This design was run with a modified .lib file in place of the original IHP SG13G2 PDK's. Gate delays, capacitances and power were changed (see the excerpt below), so these are not the results of the original IHP SG13G2. The PDK's .lef, .gds and wire RC files are unchanged.

===== src/rtl/mem_island_rsp_buffer.sv =====
// rtl/mem_island_rsp_buffer.sv - credit-throttled response FIFO in front of one memory island core port
// Optional feature macro: MEM_ISLAND_RSP_FALLTHROUGH_EN (zero-latency bypass when the FIFO is empty)
module mem_island_rsp_buffer #(
  parameter int unsigned AddrWidth = 32,
  parameter int unsigned DataWidth = 64,
  parameter int unsigned Depth     = 4
) (
  input  logic                   clk_i,
  input  logic                   rst_ni,
  input  logic                   up_q_valid_i,
  output logic                   up_q_ready_o,
  input  logic [AddrWidth-1:0]   up_q_addr_i,
  input  logic                   up_q_write_i,
  input  logic [DataWidth-1:0]   up_q_data_i,
  input  logic [DataWidth/8-1:0] up_q_strb_i,
  output logic                   up_p_valid_o,
  input  logic                   up_p_ready_i,
  output logic [DataWidth-1:0]   up_p_data_o,
  output logic                   mem_q_valid_o,
  input  logic                   mem_q_ready_i,
  output logic [AddrWidth-1:0]   mem_q_addr_o,
  output logic                   mem_q_write_o,
  output logic [DataWidth-1:0]   mem_q_data_o,
  output logic [DataWidth/8-1:0] mem_q_strb_o,
  input  logic                   mem_p_valid_i,
  input  logic [DataWidth-1:0]   mem_p_data_i,
  output logic                   idle_o
);

  localparam int unsigned CntW = $clog2(Depth + 1);
  localparam int unsigned PtrW = $clog2(Depth);
  localparam logic [CntW-1:0] CntMax = CntW'(Depth);
  localparam logic [CntW-1:0] CntOne = CntW'(1);
  localparam logic [PtrW:0]   PtrOne = (PtrW + 1)'(1);

  logic [CntW-1:0]      r_cnt;
  logic [PtrW:0]        r_wptr;
  logic [PtrW:0]        r_rptr;
  logic [DataWidth-1:0] r_mem [Depth];

  logic w_room, w_grant, w_pop, w_empty, w_full;
  logic w_push_ok, w_wr_en, w_rd_en;

  // Credits cover every in-flight and buffered response, so the FIFO can never overflow.
  assign w_room        = (r_cnt < CntMax);
  assign mem_q_valid_o = up_q_valid_i & w_room;
  assign up_q_ready_o  = mem_q_ready_i & w_room;
  assign mem_q_addr_o  = up_q_addr_i;
  assign mem_q_write_o = up_q_write_i;
  assign mem_q_data_o  = up_q_data_i;
  assign mem_q_strb_o  = up_q_strb_i;
  assign w_grant       = mem_q_valid_o & mem_q_ready_i;

  assign w_empty   = (r_wptr == r_rptr);
  assign w_full    = (r_wptr[PtrW] != r_rptr[PtrW]) && (r_wptr[PtrW-1:0] == r_rptr[PtrW-1:0]);
  assign w_push_ok = mem_p_valid_i & ~w_full & (r_cnt != '0);
  assign w_rd_en   = ~w_empty & up_p_ready_i;

`ifdef MEM_ISLAND_RSP_FALLTHROUGH_EN
  assign up_p_valid_o = ~w_empty | w_push_ok;
  assign up_p_data_o  = w_empty ? mem_p_data_i : r_mem[r_rptr[PtrW-1:0]];
  assign w_wr_en      = w_push_ok & ~(w_empty & up_p_ready_i);
`else
  assign up_p_valid_o = ~w_empty;
  assign up_p_data_o  = r_mem[r_rptr[PtrW-1:0]];
  assign w_wr_en      = w_push_ok;
`endif

  assign w_pop  = up_p_valid_o & up_p_ready_i;
  assign idle_o = (r_cnt == '0);

  always_ff @(posedge clk_i or negedge rst_ni) begin
    if (!rst_ni) begin
      r_cnt  <= '0;
      r_wptr <= '0;
      r_rptr <= '0;
    end else begin
      if (w_grant && !w_pop) begin
        r_cnt <= r_cnt + CntOne;
      end else if (!w_grant && w_pop) begin
        r_cnt <= r_cnt - CntOne;
      end
      if (w_wr_en) begin
        r_wptr <= r_wptr + PtrOne;
      end
      if (w_rd_en) begin
        r_rptr <= r_rptr + PtrOne;
      end
    end
  end

  always_ff @(posedge clk_i) begin
    if (w_wr_en) begin
      r_mem[r_wptr[PtrW-1:0]] <= mem_p_data_i;
    end
  end

`ifndef SYNTHESIS
  always @(posedge clk_i) begin
    if (rst_ni) begin
      assert (!(mem_p_valid_i && r_cnt == '0))
        else $warning("mem_island_rsp_buffer: core response with no outstanding credit, ignored");
      assert (!(mem_p_valid_i && w_full))
        else $warning("mem_island_rsp_buffer: core response while FIFO full, dropped");
    end
  end
`endif

endmodule

===== config.mk =====
export PLATFORM = ihp-sg13g2
export DESIGN_NAME = mem_island_rsp_buffer
export DESIGN_NICKNAME = d
export VERILOG_FILES = /design/src/rtl/mem_island_rsp_buffer.sv
export SDC_FILE = /design/constraint.sdc
export NUM_CORES = 1
export LEC_CHECK = 0
export ABC_AREA = 1
export ABC_CLOCK_PERIOD_IN_PS = 1200
export BUFFER_PORTS_ARGS = -buffer_cell sg13g2_buf_4
export CORE_MARGIN = 25
export CORE_UTILIZATION = 52
export CTS_CLUSTER_SIZE = 8
export DETAILED_ROUTE_END_ITERATION = 10
export LIB_FILES = /design/modified/sg13g2_stdcell_typ_1p20V_25C.lib
export PLACE_DENSITY = 0.78
export SYNTH_ARGS = -nofsm -noshare
export SYNTH_HDL_FRONTEND = slang
export SYNTH_SLANG_ARGS = --single-unit

===== constraint.sdc =====
create_clock -name clk_i -period 1.2 [get_ports clk_i]
set_input_delay 0 -clock clk_i [delete_from_list [all_inputs] [get_ports clk_i]]
set_output_delay 0 -clock clk_i [all_outputs]
set_load 0.1 [all_outputs]

===== ihp-sg13g2_excerpts/config.mk =====
# From ihp-sg13g2/config.mk (excerpt)
# A value set with ?= is a default, which the design's own settings replace.
export DONT_USE_CELLS += \
sg13g2_lgcp_1 \
sg13g2_sighold \
sg13g2_slgcp_1 \
sg13g2_dfrbp_2
export IO_PLACER_V ?= Metal2
export IO_PLACER_H ?= Metal3
export CORE_MARGIN ?= 17.5
export PLACE_DENSITY ?= 0.65
export MIN_ROUTING_LAYER    ?= Metal2
export MAX_ROUTING_LAYER    ?= Metal5

===== ihp-sg13g2_excerpts/tech.lef =====
# From ihp-sg13g2/lef/sg13g2_tech.lef (excerpt)
LAYER Metal1
  TYPE ROUTING ;
  DIRECTION HORIZONTAL ;
  PITCH 0.42 ;
  WIDTH 0.16 ;
END Metal1
LAYER Metal2
  TYPE ROUTING ;
  DIRECTION VERTICAL ;
  PITCH 0.48 ;
  WIDTH 0.20 ;
END Metal2
LAYER Metal3
  TYPE ROUTING ;
  DIRECTION HORIZONTAL ;
  PITCH 0.42 ;
  WIDTH 0.20 ;
END Metal3
LAYER Metal4
  TYPE ROUTING ;
  DIRECTION VERTICAL ;
  PITCH 0.48 ;
  WIDTH 0.20 ;
END Metal4
LAYER Metal5
  TYPE ROUTING ;
  DIRECTION HORIZONTAL ;
  PITCH 0.42 ;
  WIDTH 0.20 ;
END Metal5
# From ihp-sg13g2/lef/sg13g2_stdcell.lef (excerpt)
SITE CoreSite
  CLASS CORE ;
  SIZE 0.48 BY 3.78 ;
END CoreSite

===== ihp-sg13g2_excerpts/setRC.tcl =====
# From ihp-sg13g2/setRC.tcl (excerpt)
# kohm/um and pF/um, for estimates until the routed wires are extracted.
set_layer_rc -layer Metal2 -resistance 2.53519E-03 -capacitance 1.69121E-04
set_layer_rc -layer Metal3 -resistance 1.54329E-03 -capacitance 1.82832E-04
set_layer_rc -layer Metal4 -resistance 6.31424E-04 -capacitance 1.66454E-04
set_layer_rc -layer Metal5 -resistance 6.84051E-04 -capacitance 8.57431E-05
set_wire_rc -signal -resistance 2.07259E-03 -capacitance 1.73072E-04
set_wire_rc -clock -resistance 2.48603E-03 -capacitance 1.44812E-04

===== ihp-sg13g2_excerpts/modified/cells.lib =====
/* modified .lib: these are not the original PDK's values */
/* Excerpt of the modified library that the flow read. It holds, for a selection of cell families,
   the type with the most instances after synthesis of the first run. It also covers part of the
   worst setup path after layout of the first run. Some of that path's arcs have their delay table,
   with only the index points near the path's slews and loads. Of an arc's conditions, only those
   that set its delay on the path are kept. The other tables are samples, cut to their first index
   points. Everything else is left out. */
/* /design/modified/sg13g2_stdcell_typ_1p20V_25C.lib (modified) */
library (sg13g2_stdcell_typ_1p20V_25C) {
  delay_model : table_lookup;
  capacitive_load_unit (1,pf);
  leakage_power_unit : "1pW";
  time_unit : "1ns";
  voltage_unit : "1V";
  input_threshold_pct_fall : 50;
  input_threshold_pct_rise : 50;
  nom_voltage : 1.2;
  output_threshold_pct_fall : 50;
  output_threshold_pct_rise : 50;
  slew_lower_threshold_pct_fall : 20;
  slew_lower_threshold_pct_rise : 20;
  slew_upper_threshold_pct_fall : 80;
  slew_upper_threshold_pct_rise : 80;
  power_lut_template (POWER_7x7ds1) {
    variable_1 : input_transition_time;
    variable_2 : total_output_net_capacitance;
  }
  lu_table_template (TIMING_DELAY_7x7ds1) {
    variable_1 : input_net_transition;
    variable_2 : total_output_net_capacitance;
  }
  power_lut_template (passive_POWER_7x1ds1) {
    variable_1 : input_transition_time;
  }
  cell (sg13g2_a21oi_1) {
    area : 9.072;
    cell_leakage_power : 100.74;
    pin (Y) {
      direction : "output";
      function : "!((A1*A2)+B1)";
      max_capacitance : 0.3;
      internal_power () {
        related_pin : "B1";
        rise_power (POWER_7x7ds1) {
          index_1 ("0.0186, 0.0966, 0.174");
          index_2 ("0.001, 0.0234, 0.039");
          values ( \
            "0.00149925, 0.00179838, 0.00177079", \
            "0.00145951, 0.00163201, 0.00166412", \
            "0.00156246, 0.00158083, 0.00162061" \
          );
        }
      }
    }
    pin (A1) {
      direction : "input";
      capacitance : 0.00337559;
      rise_capacitance : 0.00334423;
      fall_capacitance : 0.00340695;
    }
    pin (A2) {
      direction : "input";
      capacitance : 0.00341543;
      rise_capacitance : 0.00346732;
      fall_capacitance : 0.00336354;
    }
    pin (B1) {
      direction : "input";
      capacitance : 0.00322368;
      rise_capacitance : 0.00330266;
      fall_capacitance : 0.00314472;
    }
  }
  cell (sg13g2_a22oi_1) {
    area : 10.8486;
    pin (Y) {
      direction : "output";
      function : "!((A1*A2)+(B1*B2))";
      max_capacitance : 0.3;
      timing () {
        related_pin : "B1";
        timing_sense : negative_unate;
        timing_type : combinational;
        when : "(A1 * !A2)";
        cell_rise (TIMING_DELAY_7x7ds1) {
          index_1 ("0.0186, 0.0966");
          index_2 ("0.001, 0.0234");
          values ( \
            "0.0530213, 0.176035", \
            "0.081462, 0.209461" \
          );
        }
      }
    }
    pin (A1) {
      direction : "input";
      capacitance : 0.00347604;
      rise_capacitance : 0.00345024;
      fall_capacitance : 0.00350185;
    }
    pin (A2) {
      direction : "input";
      capacitance : 0.00346717;
      rise_capacitance : 0.00352471;
      fall_capacitance : 0.00340965;
    }
    pin (B1) {
      direction : "input";
      capacitance : 0.00340241;
      rise_capacitance : 0.00355606;
      fall_capacitance : 0.00324878;
    }
    pin (B2) {
      direction : "input";
      capacitance : 0.00337724;
      rise_capacitance : 0.00344824;
      fall_capacitance : 0.00330624;
    }
  }
  cell (sg13g2_buf_1) {
    area : 7.2576;
    cell_leakage_power : 101.492;
    pin (X) {
      direction : "output";
      function : "A";
      max_capacitance : 0.3;
    }
    pin (A) {
      direction : "input";
      capacitance : 0.00205968;
      rise_capacitance : 0.00208638;
      fall_capacitance : 0.00203299;
    }
  }
  cell (sg13g2_buf_8) {
    area : 23.5872;
    pin (X) {
      direction : "output";
      function : "A";
      max_capacitance : 2.4;
      timing () {
        related_pin : "A";
        timing_sense : positive_unate;
        timing_type : combinational;
        cell_fall (TIMING_DELAY_7x7ds1) {
          index_1 ("0.0186, 0.0966, 0.174");
          index_2 ("0.001, 0.1872, 0.312");
          values ( \
            "0.0561063, 0.11444, 0.146229", \
            "0.0891762, 0.148586, 0.180429", \
            "0.111194, 0.17253, 0.204386" \
          );
        }
      }
    }
    pin (A) {
      direction : "input";
      capacitance : 0.00779486;
      rise_capacitance : 0.00792505;
      fall_capacitance : 0.00766468;
    }
  }
  cell (sg13g2_dfrbpq_1) {
    area : 48.9888;
    cell_leakage_power : 663.671;
    pin (Q) {
      direction : "output";
      function : "IQ";
      max_capacitance : 0.3;
    }
    pin (CLK) {
      direction : "input";
      capacitance : 0.00288047;
      rise_capacitance : 0.00308812;
      fall_capacitance : 0.0026382;
      internal_power () {
        rise_power (passive_POWER_7x1ds1) {
          index_1 ("0.0186, 0.0966");
          values ( \
            "0.0104945, 0.0101275" \
          );
        }
      }
    }
    pin (D) {
      direction : "input";
      capacitance : 0.0014764;
      rise_capacitance : 0.00146591;
      fall_capacitance : 0.00148691;
    }
    pin (RESET_B) {
      direction : "input";
      capacitance : 0.00529013;
      rise_capacitance : 0.00530045;
      fall_capacitance : 0.00528152;
    }
    ff (IQ,IQN) {
      clear : "RESET_B'";
      clocked_on : "CLK";
      next_state : "D";
    }
  }
  cell (sg13g2_dfrbpq_2) {
    area : 50.8032;
    pin (Q) {
      direction : "output";
      function : "IQ";
      max_capacitance : 0.6;
      timing () {
        related_pin : "CLK";
        timing_sense : non_unate;
        timing_type : rising_edge;
        cell_fall (TIMING_DELAY_7x7ds1) {
          index_1 ("0.0186, 0.0966");
          index_2 ("0.001, 0.0468");
          values ( \
            "0.170132, 0.233752", \
            "0.20846, 0.272007" \
          );
        }
      }
    }
    pin (CLK) {
      direction : "input";
      capacitance : 0.00289022;
      rise_capacitance : 0.00309823;
      fall_capacitance : 0.00264754;
    }
    pin (D) {
      direction : "input";
      capacitance : 0.00148021;
      rise_capacitance : 0.00146986;
      fall_capacitance : 0.00149057;
    }
    pin (RESET_B) {
      direction : "input";
      capacitance : 0.00533595;
      rise_capacitance : 0.00534672;
      fall_capacitance : 0.00532697;
    }
    ff (IQ,IQN) {
      clear : "RESET_B'";
      clocked_on : "CLK";
      next_state : "D";
    }
  }
  cell (sg13g2_inv_1) {
    area : 5.4432;
    cell_leakage_power : 100.805;
    pin (Y) {
      direction : "output";
      function : "!(A)";
      max_capacitance : 0.3;
    }
    pin (A) {
      direction : "input";
      capacitance : 0.00283878;
      rise_capacitance : 0.00289001;
      fall_capacitance : 0.00278755;
    }
  }
  cell (sg13g2_inv_16) {
    area : 34.4736;
    pin (Y) {
      direction : "output";
      function : "!(A)";
      max_capacitance : 4.8;
      timing () {
        related_pin : "A";
        timing_sense : negative_unate;
        timing_type : combinational;
        cell_rise (TIMING_DELAY_7x7ds1) {
          index_1 ("0.0186, 0.0966");
          index_2 ("0.001, 0.3744");
          values ( \
            "0.0140693, 0.0654148", \
            "0.0247025, 0.0966151" \
          );
        }
      }
    }
    pin (A) {
      direction : "input";
      capacitance : 0.0431052;
      rise_capacitance : 0.0438714;
      fall_capacitance : 0.0423389;
    }
  }
  cell (sg13g2_nand2_1) {
    area : 7.2576;
    cell_leakage_power : 90.9951;
    pin (Y) {
      direction : "output";
      function : "!(A*B)";
      max_capacitance : 0.3;
      timing () {
        related_pin : "A";
        timing_sense : negative_unate;
        timing_type : combinational;
        cell_fall (TIMING_DELAY_7x7ds1) {
          index_1 ("0.0966, 0.174");
          index_2 ("0.001, 0.0234");
          values ( \
            "0.0444622, 0.139103", \
            "0.0552491, 0.169006" \
          );
        }
      }
    }
    pin (A) {
      direction : "input";
      capacitance : 0.00354969;
      rise_capacitance : 0.003601;
      fall_capacitance : 0.00349839;
    }
    pin (B) {
      direction : "input";
      capacitance : 0.00366309;
      rise_capacitance : 0.00380812;
      fall_capacitance : 0.00351805;
    }
  }
  cell (sg13g2_nor2_2) {
    area : 10.8864;
    cell_leakage_power : 275.329;
    pin (Y) {
      direction : "output";
      function : "!(A+B)";
      max_capacitance : 0.3;
      timing () {
        related_pin : "B";
        timing_sense : negative_unate;
        timing_type : combinational;
        cell_fall (TIMING_DELAY_7x7ds1) {
          index_1 ("0.0186, 0.0966");
          index_2 ("0.001, 0.0234");
          values ( \
            "0.01383, 0.0333273", \
            "0.0270433, 0.0609349" \
          );
        }
      }
      internal_power () {
        related_pin : "B";
        rise_power (POWER_7x7ds1) {
          index_1 ("0.0186, 0.0966");
          index_2 ("0.001, 0.0234");
          values ( \
            "0.00314556, 0.00374384", \
            "0.00310981, 0.00332287" \
          );
        }
      }
    }
    pin (A) {
      direction : "input";
      capacitance : 0.00568725;
      rise_capacitance : 0.00564245;
      fall_capacitance : 0.00573206;
    }
    pin (B) {
      direction : "input";
      capacitance : 0.00549223;
      rise_capacitance : 0.0056361;
      fall_capacitance : 0.00534836;
    }
  }
  cell (sg13g2_o21ai_1) {
    area : 9.072;
    cell_leakage_power : 141.837;
    pin (Y) {
      direction : "output";
      function : "!((A1+A2)*B1)";
      max_capacitance : 0.3;
      timing () {
        related_pin : "A1";
        timing_sense : negative_unate;
        timing_type : combinational;
        cell_rise (TIMING_DELAY_7x7ds1) {
          index_1 ("0.0186, 0.0966, 0.174");
          index_2 ("0.001, 0.0234, 0.039");
          values ( \
            "0.062831, 0.210209, 0.311125", \
            "0.0896274, 0.24067, 0.341852", \
            "0.107051, 0.266739, 0.368291" \
          );
        }
      }
    }
    pin (A1) {
      direction : "input";
      capacitance : 0.00468645;
      rise_capacitance : 0.00481521;
      fall_capacitance : 0.0045577;
    }
    pin (A2) {
      direction : "input";
      capacitance : 0.00464343;
      rise_capacitance : 0.00490328;
      fall_capacitance : 0.00438359;
    }
    pin (B1) {
      direction : "input";
      capacitance : 0.00446139;
      rise_capacitance : 0.00458647;
      fall_capacitance : 0.0043363;
    }
  }
  cell (sg13g2_tiehi) {
    area : 7.2576;
    cell_leakage_power : 83.6152;
    pin (L_HI) {
      direction : "output";
      function : "1";
    }
  }
  cell (sg13g2_xnor2_1) {
    area : 14.5152;
    cell_leakage_power : 241.511;
    pin (Y) {
      direction : "output";
      function : "!(A^B)";
      max_capacitance : 0.3;
      timing () {
        related_pin : "A";
        timing_sense : non_unate;
        timing_type : combinational;
        cell_rise (TIMING_DELAY_7x7ds1) {
          index_1 ("0.0186, 0.0966, 0.174");
          index_2 ("0.001, 0.0234");
          values ( \
            "0.0462367, 0.158453", \
            "0.0696471, 0.185796", \
            "0.0841901, 0.209412" \
          );
        }
      }
    }
    pin (A) {
      direction : "input";
      capacitance : 0.00702724;
      rise_capacitance : 0.00706873;
      fall_capacitance : 0.00698575;
    }
    pin (B) {
      direction : "input";
      capacitance : 0.00636039;
      rise_capacitance : 0.00638701;
      fall_capacitance : 0.00633376;
    }
  }
}

The following results are with the modified .lib, not the original.
# Use of the excerpt's cells after synthesis of the first run

Cells by type:

| cell             | count | area of all instances (sq um) |
|---|---|---|
| dfrbpq_1         | 265   | 12982.0 |
| a21oi_1          | 161   | 1460.6 |
| nor2_2           | 156   | 1698.3 |
| inv_1            | 138   | 751.2 |
| buf_1            | 136   | 987.0 |
| nand2_1          | 70    | 508.0 |
| a22oi_1          | 64    | 694.3 |
| o21ai_1          | 64    | 580.6 |
| buf_8            | 20    | 471.7 |
| xnor2_1          | 4     | 58.1 |
| inv_16           | 1     | 34.5 |
| tiehi            | 1     | 7.3 |
| other types (14) | 354   | 5236.4 |
| all cells        | 1434  | 25469.9 |

# Slew, load and delay along the final worst setup path of the first run

Loads are pin plus wire capacitance. Wire resistance can move a delay away from a plain table lookup.

Path type: register -> output
Clock arrival at the launching flip-flop: 0.2524 ns

Arc by arc:

| cell     | timing arc | edge in and out | input wire delay (ns) | slew at the input (ns) | fanout | load (pF) | arc delay (ns) |
|---|---|---|---|---|---|---|---|
| dfrbpq_2 | CLK->Q     | rise->fall      | 0.0000                | 0.0214                 | 2      | 0.0140    | 0.1894 |
| buf_8    | A->X       | fall->fall      | 0.0002                | 0.0352                 | 2      | 0.0477    | 0.0776 |
| inv_16   | A->Y       | fall->rise      | 0.0006                | 0.0290                 | 5      | 0.0425    | 0.0213 |
| buf_16   | A->X       | rise->rise      | 0.0009                | 0.0157                 | 8      | 0.0686    | 0.0597 |
| nor2_2   | B->Y       | rise->fall      | 0.0019                | 0.0266                 | 2      | 0.0137    | 0.0270 |
| buf_8    | A->X       | fall->fall      | 0.0001                | 0.0232                 | 7      | 0.0672    | 0.0783 |
| buf_16   | A->X       | fall->fall      | 0.0008                | 0.0351                 | 6      | 0.0498    | 0.0706 |
| buf_16   | A->X       | fall->fall      | 0.0013                | 0.0226                 | 8      | 0.0494    | 0.0653 |
| a22oi_1  | B1->Y      | fall->rise      | 0.0009                | 0.0221                 | 1      | 0.0088    | 0.0972 |
| nand2_1  | A->Y       | rise->fall      | 0.0001                | 0.1016                 | 1      | 0.0135    | 0.0985 |
| buf_8    | A->X       | fall->fall      | 0.0003                | 0.0822                 | 1      | 0.1045    | 0.1142 |

Arrival time: 1.1610 ns
Data required time: 1.2000 ns
Setup slack: 0.0390 ns

The following results are with the modified .lib, not the original.
==> results of run 1 <==
stage by stage:
step,setup slack [ns],TNS [ns],instance area [sq um],cells
finish,0.03905,0,32370,1914
global route,-0.06198,-0.9246,32370,1914
CTS,0.001654,0,31890,1905
detailed placement,0.04808,0,28210,1787
global placement,0.09637,0,28210,1787
floorplan,0.005021,0,27330,1689
worst min-delay path by stage:
stage	start	end	slack, ns	depth (start not counted)
after detailed placement	up_q_addr_i[12]	mem_q_addr_o[12]	0.0004	0
after global placement	up_q_addr_i[12]	mem_q_addr_o[12]	0.0004	0
after CTS	up_q_addr_i[12]	mem_q_addr_o[12]	0.0004	0
after floorplan	rst_ni	r_cnt[0]	0.1	0
final	up_q_data_i[34]	mem_q_data_o[34]	0.00008	0
after global routing	up_q_addr_i[12]	mem_q_addr_o[12]	0.001	0
sequential cells by signal (all words and copies together) (netlist names):
register and count:
r_rptr 3, r_cnt 3, r_mem 256, r_wptr 3
cell usage in the layout (no fill, tap or decap):
cell and n:
nand2_1 59, tiehi 256, dfrbpq_2 5, dlygate4sd3_1 66
inv_16 1, nor2_1 121, dfrbpq_1 260, nand2_2 11
nand2b_2 1, buf_1 49, inv_4 3, a21oi_1 158
nor2b_2 2, nor3_1 4, buf_16 44, inv_8 1
nand3_1 1, a22oi_1 64, a21oi_2 163, buf_8 116
buf_2 39, nor4_2 1, xnor2_1 4, o21ai_1 64
nor2b_1 7, buf_4 111, nor2_2 158, nor3_2 6
inv_1 139
area by class of cell:
| class | instances | area (sq um) | share of cell area, % |
|---|---|---|---|
| multi-input cells | 824 | 8549 | 26.41 |
| inverters | 143 | 836.4 | 2.584 |
| tie cells | 256 | 1858 | 5.740 |
| repair buffers | 375 | 6058 | 18.72 |
| clock inverters | 1 | 5.443 | 0.01682 |
| clock buffers | 50 | 2072 | 6.401 |
| flip-flops and latches | 265 | 12990 | 40.13 |
critical path: stages, from the launching register on:
cell	delay, ns
dfrbpq_2	0.19
buf_8	0.08
inv_16	0.02
buf_16	0.06
nor2_2	0.03
buf_8	0.08
buf_16	0.07
buf_16	0.07
a22oi_1	0.10
nand2_1	0.10
buf_8	0.11
logic make-up (layout without fill, tap and decap cells):
| group | count (synthesis) | in the layout | share of synthesized area (%) |
|---|---|---|---|
| XOR/XNOR | 4 | 4 | 0.2280 |
| buffers and inverters | 344 | 569 | 15.73 |
| AND/OR/NAND/NOR | 371 | 371 | 13.19 |
| AO/OA/AOI/OAI | 449 | 449 | 19.86 |
| flip-flops | 265 | 265 | 50.97 |
| other | 1 | 256 | 0.02849 |
what timing repair did:
| item | 4_1_cts | 5_1_grt |
|---|---|---|
| setup endpoints to repair | 62 | 102 |
| hold endpoints to repair | 258 | 0 |
| setup buffers | 1 | 9 |
| pin swaps | 5 | 17 |
| hold buffers | 66 | 0 |
| resized for setup | 84 | 65 |
layer usage:
layer,vias up,routed length (um),track usage (%)
Metal3,223,19400,12.54
Metal5,-,0,0
Metal1,5488,-,-
Metal4,0,1369,0.3113
Metal2,4679,26520,21.37
==> summary.md, run 1 <==
| Metric | Value |
|---|---|
| Fmax | between 800 and 900 MHz |
| Synth Area per Inst | around 18 sq um |
| Largest net degree at the start of global routing | 9 |
| #FFs+latches synth | 265 |
| Setup crit end | up_p_data_o[54] |
| Hold Crit Class | in2out |
| Critical path arrival | between 1 and 1.5 ns |
| Yosys cell types | 26 |
| Max_slew headroom | between 80% and 90% |
| Post-route ant nets | 0 |
| Detailed Route Iter0 Violations | between 500 and 600 |
| R2R cell count | 12 |
| Reg clk slew, reported paths | 0.02 ns |
| Gr usage total | just over 8% |
| Layout cell share with drive strength beyond 1 | about a third |
| Fin Hold WS | 0.00008167 ns |
| Die Y | roughly 270 um |
| Vias | 10390 |
| Startpoint types | flip-flop |
| Reg-to-reg slack, setup | about 0.06 ns |
| Most common cell in the synthesized netlist | dfrbpq_1 |
| Top-area cell type share of the netlist area | 50.97% |
| Starting Density | 52.62% |
| Max-fanout violation count | 0 |
| Clk_skew | between 0.005 and 0.006 ns |
| Antenna cell count | 0 |
| CP endpoint kind | output pin |
| Clk Latency, worst-skew pair | approximately 0.25 ns |
| Post-Syn Instances | around 1400 |
| FF-to-FF End | r_mem[2][2] |
| Final setup violation count | 0 |
| Syn. warnings | 1 |
| Main synth FF type | dfrbpq_1 |
| Total CTS buffers | 43 |
| Area Overhead vs Synth | 27.08% |
| Final min period | between 1 and 1.5 ns |
| Cell Area, Synth | 25470 sq um |
| Nets | roughly 2100 |
| Routed wire length | around 47 mm |
| Drt pass-1 iters | 5 |
| Core Util, Final | 66.87% |
| DRC | 0 |
| # Taps | 0 |
| Share of the yosys chip area belonging to registers | between 50 and 60% |
| Rows | 58 |
| GRT overflow | 0 |
| Final hold vios | 0 |
| Longest Clk Path Bufs | 3 |
| Critical path class | reg2out |
| Core Region | approximately 48000 sq um |
| Via density | roughly 5.4 |
| Critical Path Source | r_rptr[0] |
| Post-DR wirelength/cell | around 25 um |
| Top cells by count, synth | 265 x dfrbpq_1, 161 x a21oi_1, 160 x a21oi_2 |
| Clk root buf | buf_8 |
| Period Utilization, post-route | 96.75% |
| IO Port Bufs | 137 |
| First-pass GRT wire length | 73.20 mm |
| Max Cap Viol | 0 |
| H-tree Lvls | 3 |
| Largest cells by area after synthesis | dfrbpq_1 51%, a21oi_2 9.1%, nor2_2 6.7% |
| Worst Path Required | between 1 and 1.5 ns |
| Cell taking the most area after synthesis | dfrbpq_1 |
| Worst-margin pin slew | 0.2693 ns |
| GP Congestion | between 0.5 and 0.6 |
| Fillers | roughly 2200 |
| CTS tree | done |
| RSZ-0062 raised after global routing | yes |
| Die width | 271.3 um |
| CTS sink cnt | around 270 |
| Slew Viols, Final | 0 |
| Maximum fanout along the worst path | 8 |
| FF-to-FF Start | r_rptr[0] |
| Die area | 73620 sq um |
| IO Pins | roughly 350 |
| Status | completed |
| Post-DP HPWL | 34.54 mm |
| Initial antenna violation count | 0 |
| Vias in the first global route | 11090 |
Power of run 1 is left out: the tool's default activity adds up to more than one toggle a clock period on the data nets, which glitch-free logic cannot reach.
==> run 2: changes to the inputs <==
==> constraint.sdc (replaced) <==
create_clock -name clk_i -period 1.2 [get_ports clk_i]
set_input_delay 0 -clock clk_i [delete_from_list [all_inputs] [get_ports clk_i]]
set_output_delay 0 -clock clk_i [all_outputs]
set_load 0.01 [all_outputs]
The following results are with the modified .lib, not the original.
==> summary.md, run 2 (synthesis gave the netlist of run 1 again) <==
| Metric | Value |
|---|---|
| Status | completed |
| Final hold vios | 0 (unchanged) |
| Cells along the critical path | buf_8 -> nor2_2 -> buf_8 -> buf_2 -> buf_8 -> buf_1 -> a22oi_1 -> nand2_1 -> buf_4 |
| Max stage delay cell, worst path | dfrbpq_2 |
| Via density | 5.404 (-0.44%) |
| Routed wire length | 46.40 mm (-1.9%) |
| Rows | 58 (unchanged) |
| Max Cap Viol | 0 (unchanged) |
| Most frequent CP cell | buf_8 |
| Total CTS buffers | 43 (unchanged) |
| Slowest Stage Delay on Critical Path | 0.20 ns (about the same) |
| Die width | 271.3 um (unchanged) |
| Vias | 10370 (-0.18%) |
| Drt pass-1 iters | 5 (unchanged) |
| Largest net degree at the start of global routing | 9 (unchanged) |
| Detailed Route Iter0 Violations | 507 (-14%) |
| Final min period | 1.121 ns (-0.03947 ns) |
| Post-DP HPWL | 35.35 mm (+2.4%) |
| CP endpoint kind | output pin |
| Layout cell share with drive strength beyond 1 | 33.82% (-0.77 points) |
| # Taps | 0 (unchanged) |
| Final worst slack | 0.07852 ns (+0.03947 ns) |
| CTS sink cnt | 265 (unchanged) |
| Period Utilization, post-route | 93.46% (-3.3 points) |
| Die Y | 271.3 um (unchanged) |
| Slew Viols, Final | 0 (unchanged) |
| H-tree Lvls | 3 (unchanged) |
| First-pass GRT wire length | 72.97 mm (-0.30%) |
| Clk root buf | buf_8 |
| Longest Clk Path Bufs | 3 (unchanged) |
| Post-DR wirelength/cell | 24.18 um (-2.1%) |
| Maximum fanout along the worst path | 8 (unchanged) |
| VDD IR max | roughly 17 mV |
| GRT overflow | 0 (unchanged) |
| Max reg flops | 256 (unchanged) |
| Antenna cell count | 0 (unchanged) |
| Startpoint types | flip-flop |
| Initial antenna violation count | 0 (unchanged) |
| P_leak | 1751 nW |
| Core Util, Final | 65.75% (-1.1 points) |
| CTS tree | done |
| Clk Latency, worst-skew pair | 0.26 ns (about the same) |
| Commonest cells after routing, fill and taps aside | 262 x dfrbpq_1, 256 x tiehi, 166 x a21oi_2, 161 x buf_4, 158 x nor2_2 |
| Nets | 2088 (+0.24%) |
| RSZ-0062 raised after global routing | yes |
| Max-fanout violation count | 0 (unchanged) |
| Reg clk slew, reported paths | 0.02 ns (about the same) |
| Clk_skew | 0.005826 ns (+0.0004502 ns) |
| Worst Path Required | 1.20 ns (about the same) |
| Commonest non-fill, non-tap cell in the layout | dfrbpq_1 |
| Vias in the first global route | 10820 (-2.5%) |
| DRC | 0 (unchanged) |
| Die area | 73620 sq um (unchanged) |
| Hold Crit Class | in2out |
| IO Pins | 348 (unchanged) |
| Critical path class | reg2out |
| Final setup violation count | 0 (unchanged) |
| Max_slew headroom | 91.45% (+2.2 points) |
| Fillers | 2268 (+2.2%) |
| Critical path arrival | 1.12 ns (-0.04 ns) |
| Gr usage total | 8.260% (-0.060 points) |
| GP Congestion | 0.5033 (-1.6%) |
| Post-route ant nets | 0 (unchanged) |
| Worst-margin pin slew | 0.2144 ns (-0.05489 ns) |
| Core Region | 48410 sq um (unchanged) |
| IO Port Bufs | 137 (unchanged) |
| Pwr/cell area | around 1200 nW/um^2 |
| Starting Density | 52.62% (unchanged) |
| Area Overhead vs Synth | 24.96% |
| Fmax | 891.7 MHz (+3.5%) |
| Pre-CTS setup slack | 0.07019 ns (+0.02211 ns) |
==> run 2: cell count changes in the layout (fill, tap and decap cells not counted), moves of 5 or more <==
cell     change
buf_1        +5
nand2_2     -11
buf_4       +50
nand2_1     +11
buf_8       -49
==> run 2: cell type report <==
class                      count  area [sq um]  area share (%)
clock buffer                  50          2072           6.510
clock inverter                 1         5.443         0.01710
inverter                     143         836.4           2.628
multi-input combinational    824          8517           26.76
sequential                   265         12990           40.80
tie                          256          1858           5.837
timing repair buffer         380          5554           17.45
==> run 2: report_power, final <==
part	switching [mW]	internal [mW]	total (mW)
registers	1.79	16.9	18.7
clock network	2.63	3.41	6.05
logic	7.99	4.86	12.9
==> run 2: critical path: cells and delay by family, from the launching register on <==
kind / cells / cell delay (ns)
DFF: 1 / 0.20
and+or+nand+nor: 2 / 0.10
buffers and inverters: 6 / 0.46
AOI/OAI and AO/OA: 1 / 0.11
==> run 2: worst paths after layout <==
check                      slack, ns             from  cells after the start                to
max                             0.08        r_rptr[0]                      9   up_p_data_o[54]
min                         0.000008  up_q_data_i[57]                      0  mem_q_data_o[57]
max reg2reg                     0.09        r_rptr[0]                     13      r_mem[0][12]
min reg2reg                     0.28     r_mem[0][29]                      2      r_mem[0][29]
max in group asynchronous       0.68           rst_ni                      3         r_rptr[2]
min in group asynchronous       0.25           rst_ni                      2          r_cnt[1]
==> run 2: through the flow <==
stage / hold WS (ns) / power, mW / cell area, sq um / TNS [ns] / cells
after floorplan: 0.05078 / 26.71 / 27320 / 0 / 1689
after global routing: 0.0001134 / 39.87 / 31830 / -0.01998 / 1919
after global placement: 0.00004008 / 30.50 / 28260 / 0 / 1798
after CTS: 0.00004008 / 37.53 / 31600 / -0.002258 / 1917
final: 0.000008260 / 37.56 / 31830 / 0 / 1919
after detailed placement: 0.00004008 / 31.09 / 28270 / 0 / 1799
==> run 2: what timing repair did <==
| item | CTS | global route |
|---|---|---|
| pin swaps | 0 | 8 |
| setup buffers | 0 | 2 |
| gates resized for setup | 43 | 40 |
| setup endpoints to repair | 61 | 56 |
| hold endpoints to repair | 256 | 0 |
| hold buffers | 67 | 0 |
==> run 2: metal layers <==
metal   global-route usage [%]  share of wire, %  up-vias  routed length, um
Metal1                       -                 -     5505                  -
Metal2                   21.55                57     4678              26540
Metal3                   12.20                41      188              18900
Metal4                  0.2937               2.1        0                961
Metal5                       0                 0        -                  0
Note: power is estimated with default switching activity, not from simulation.
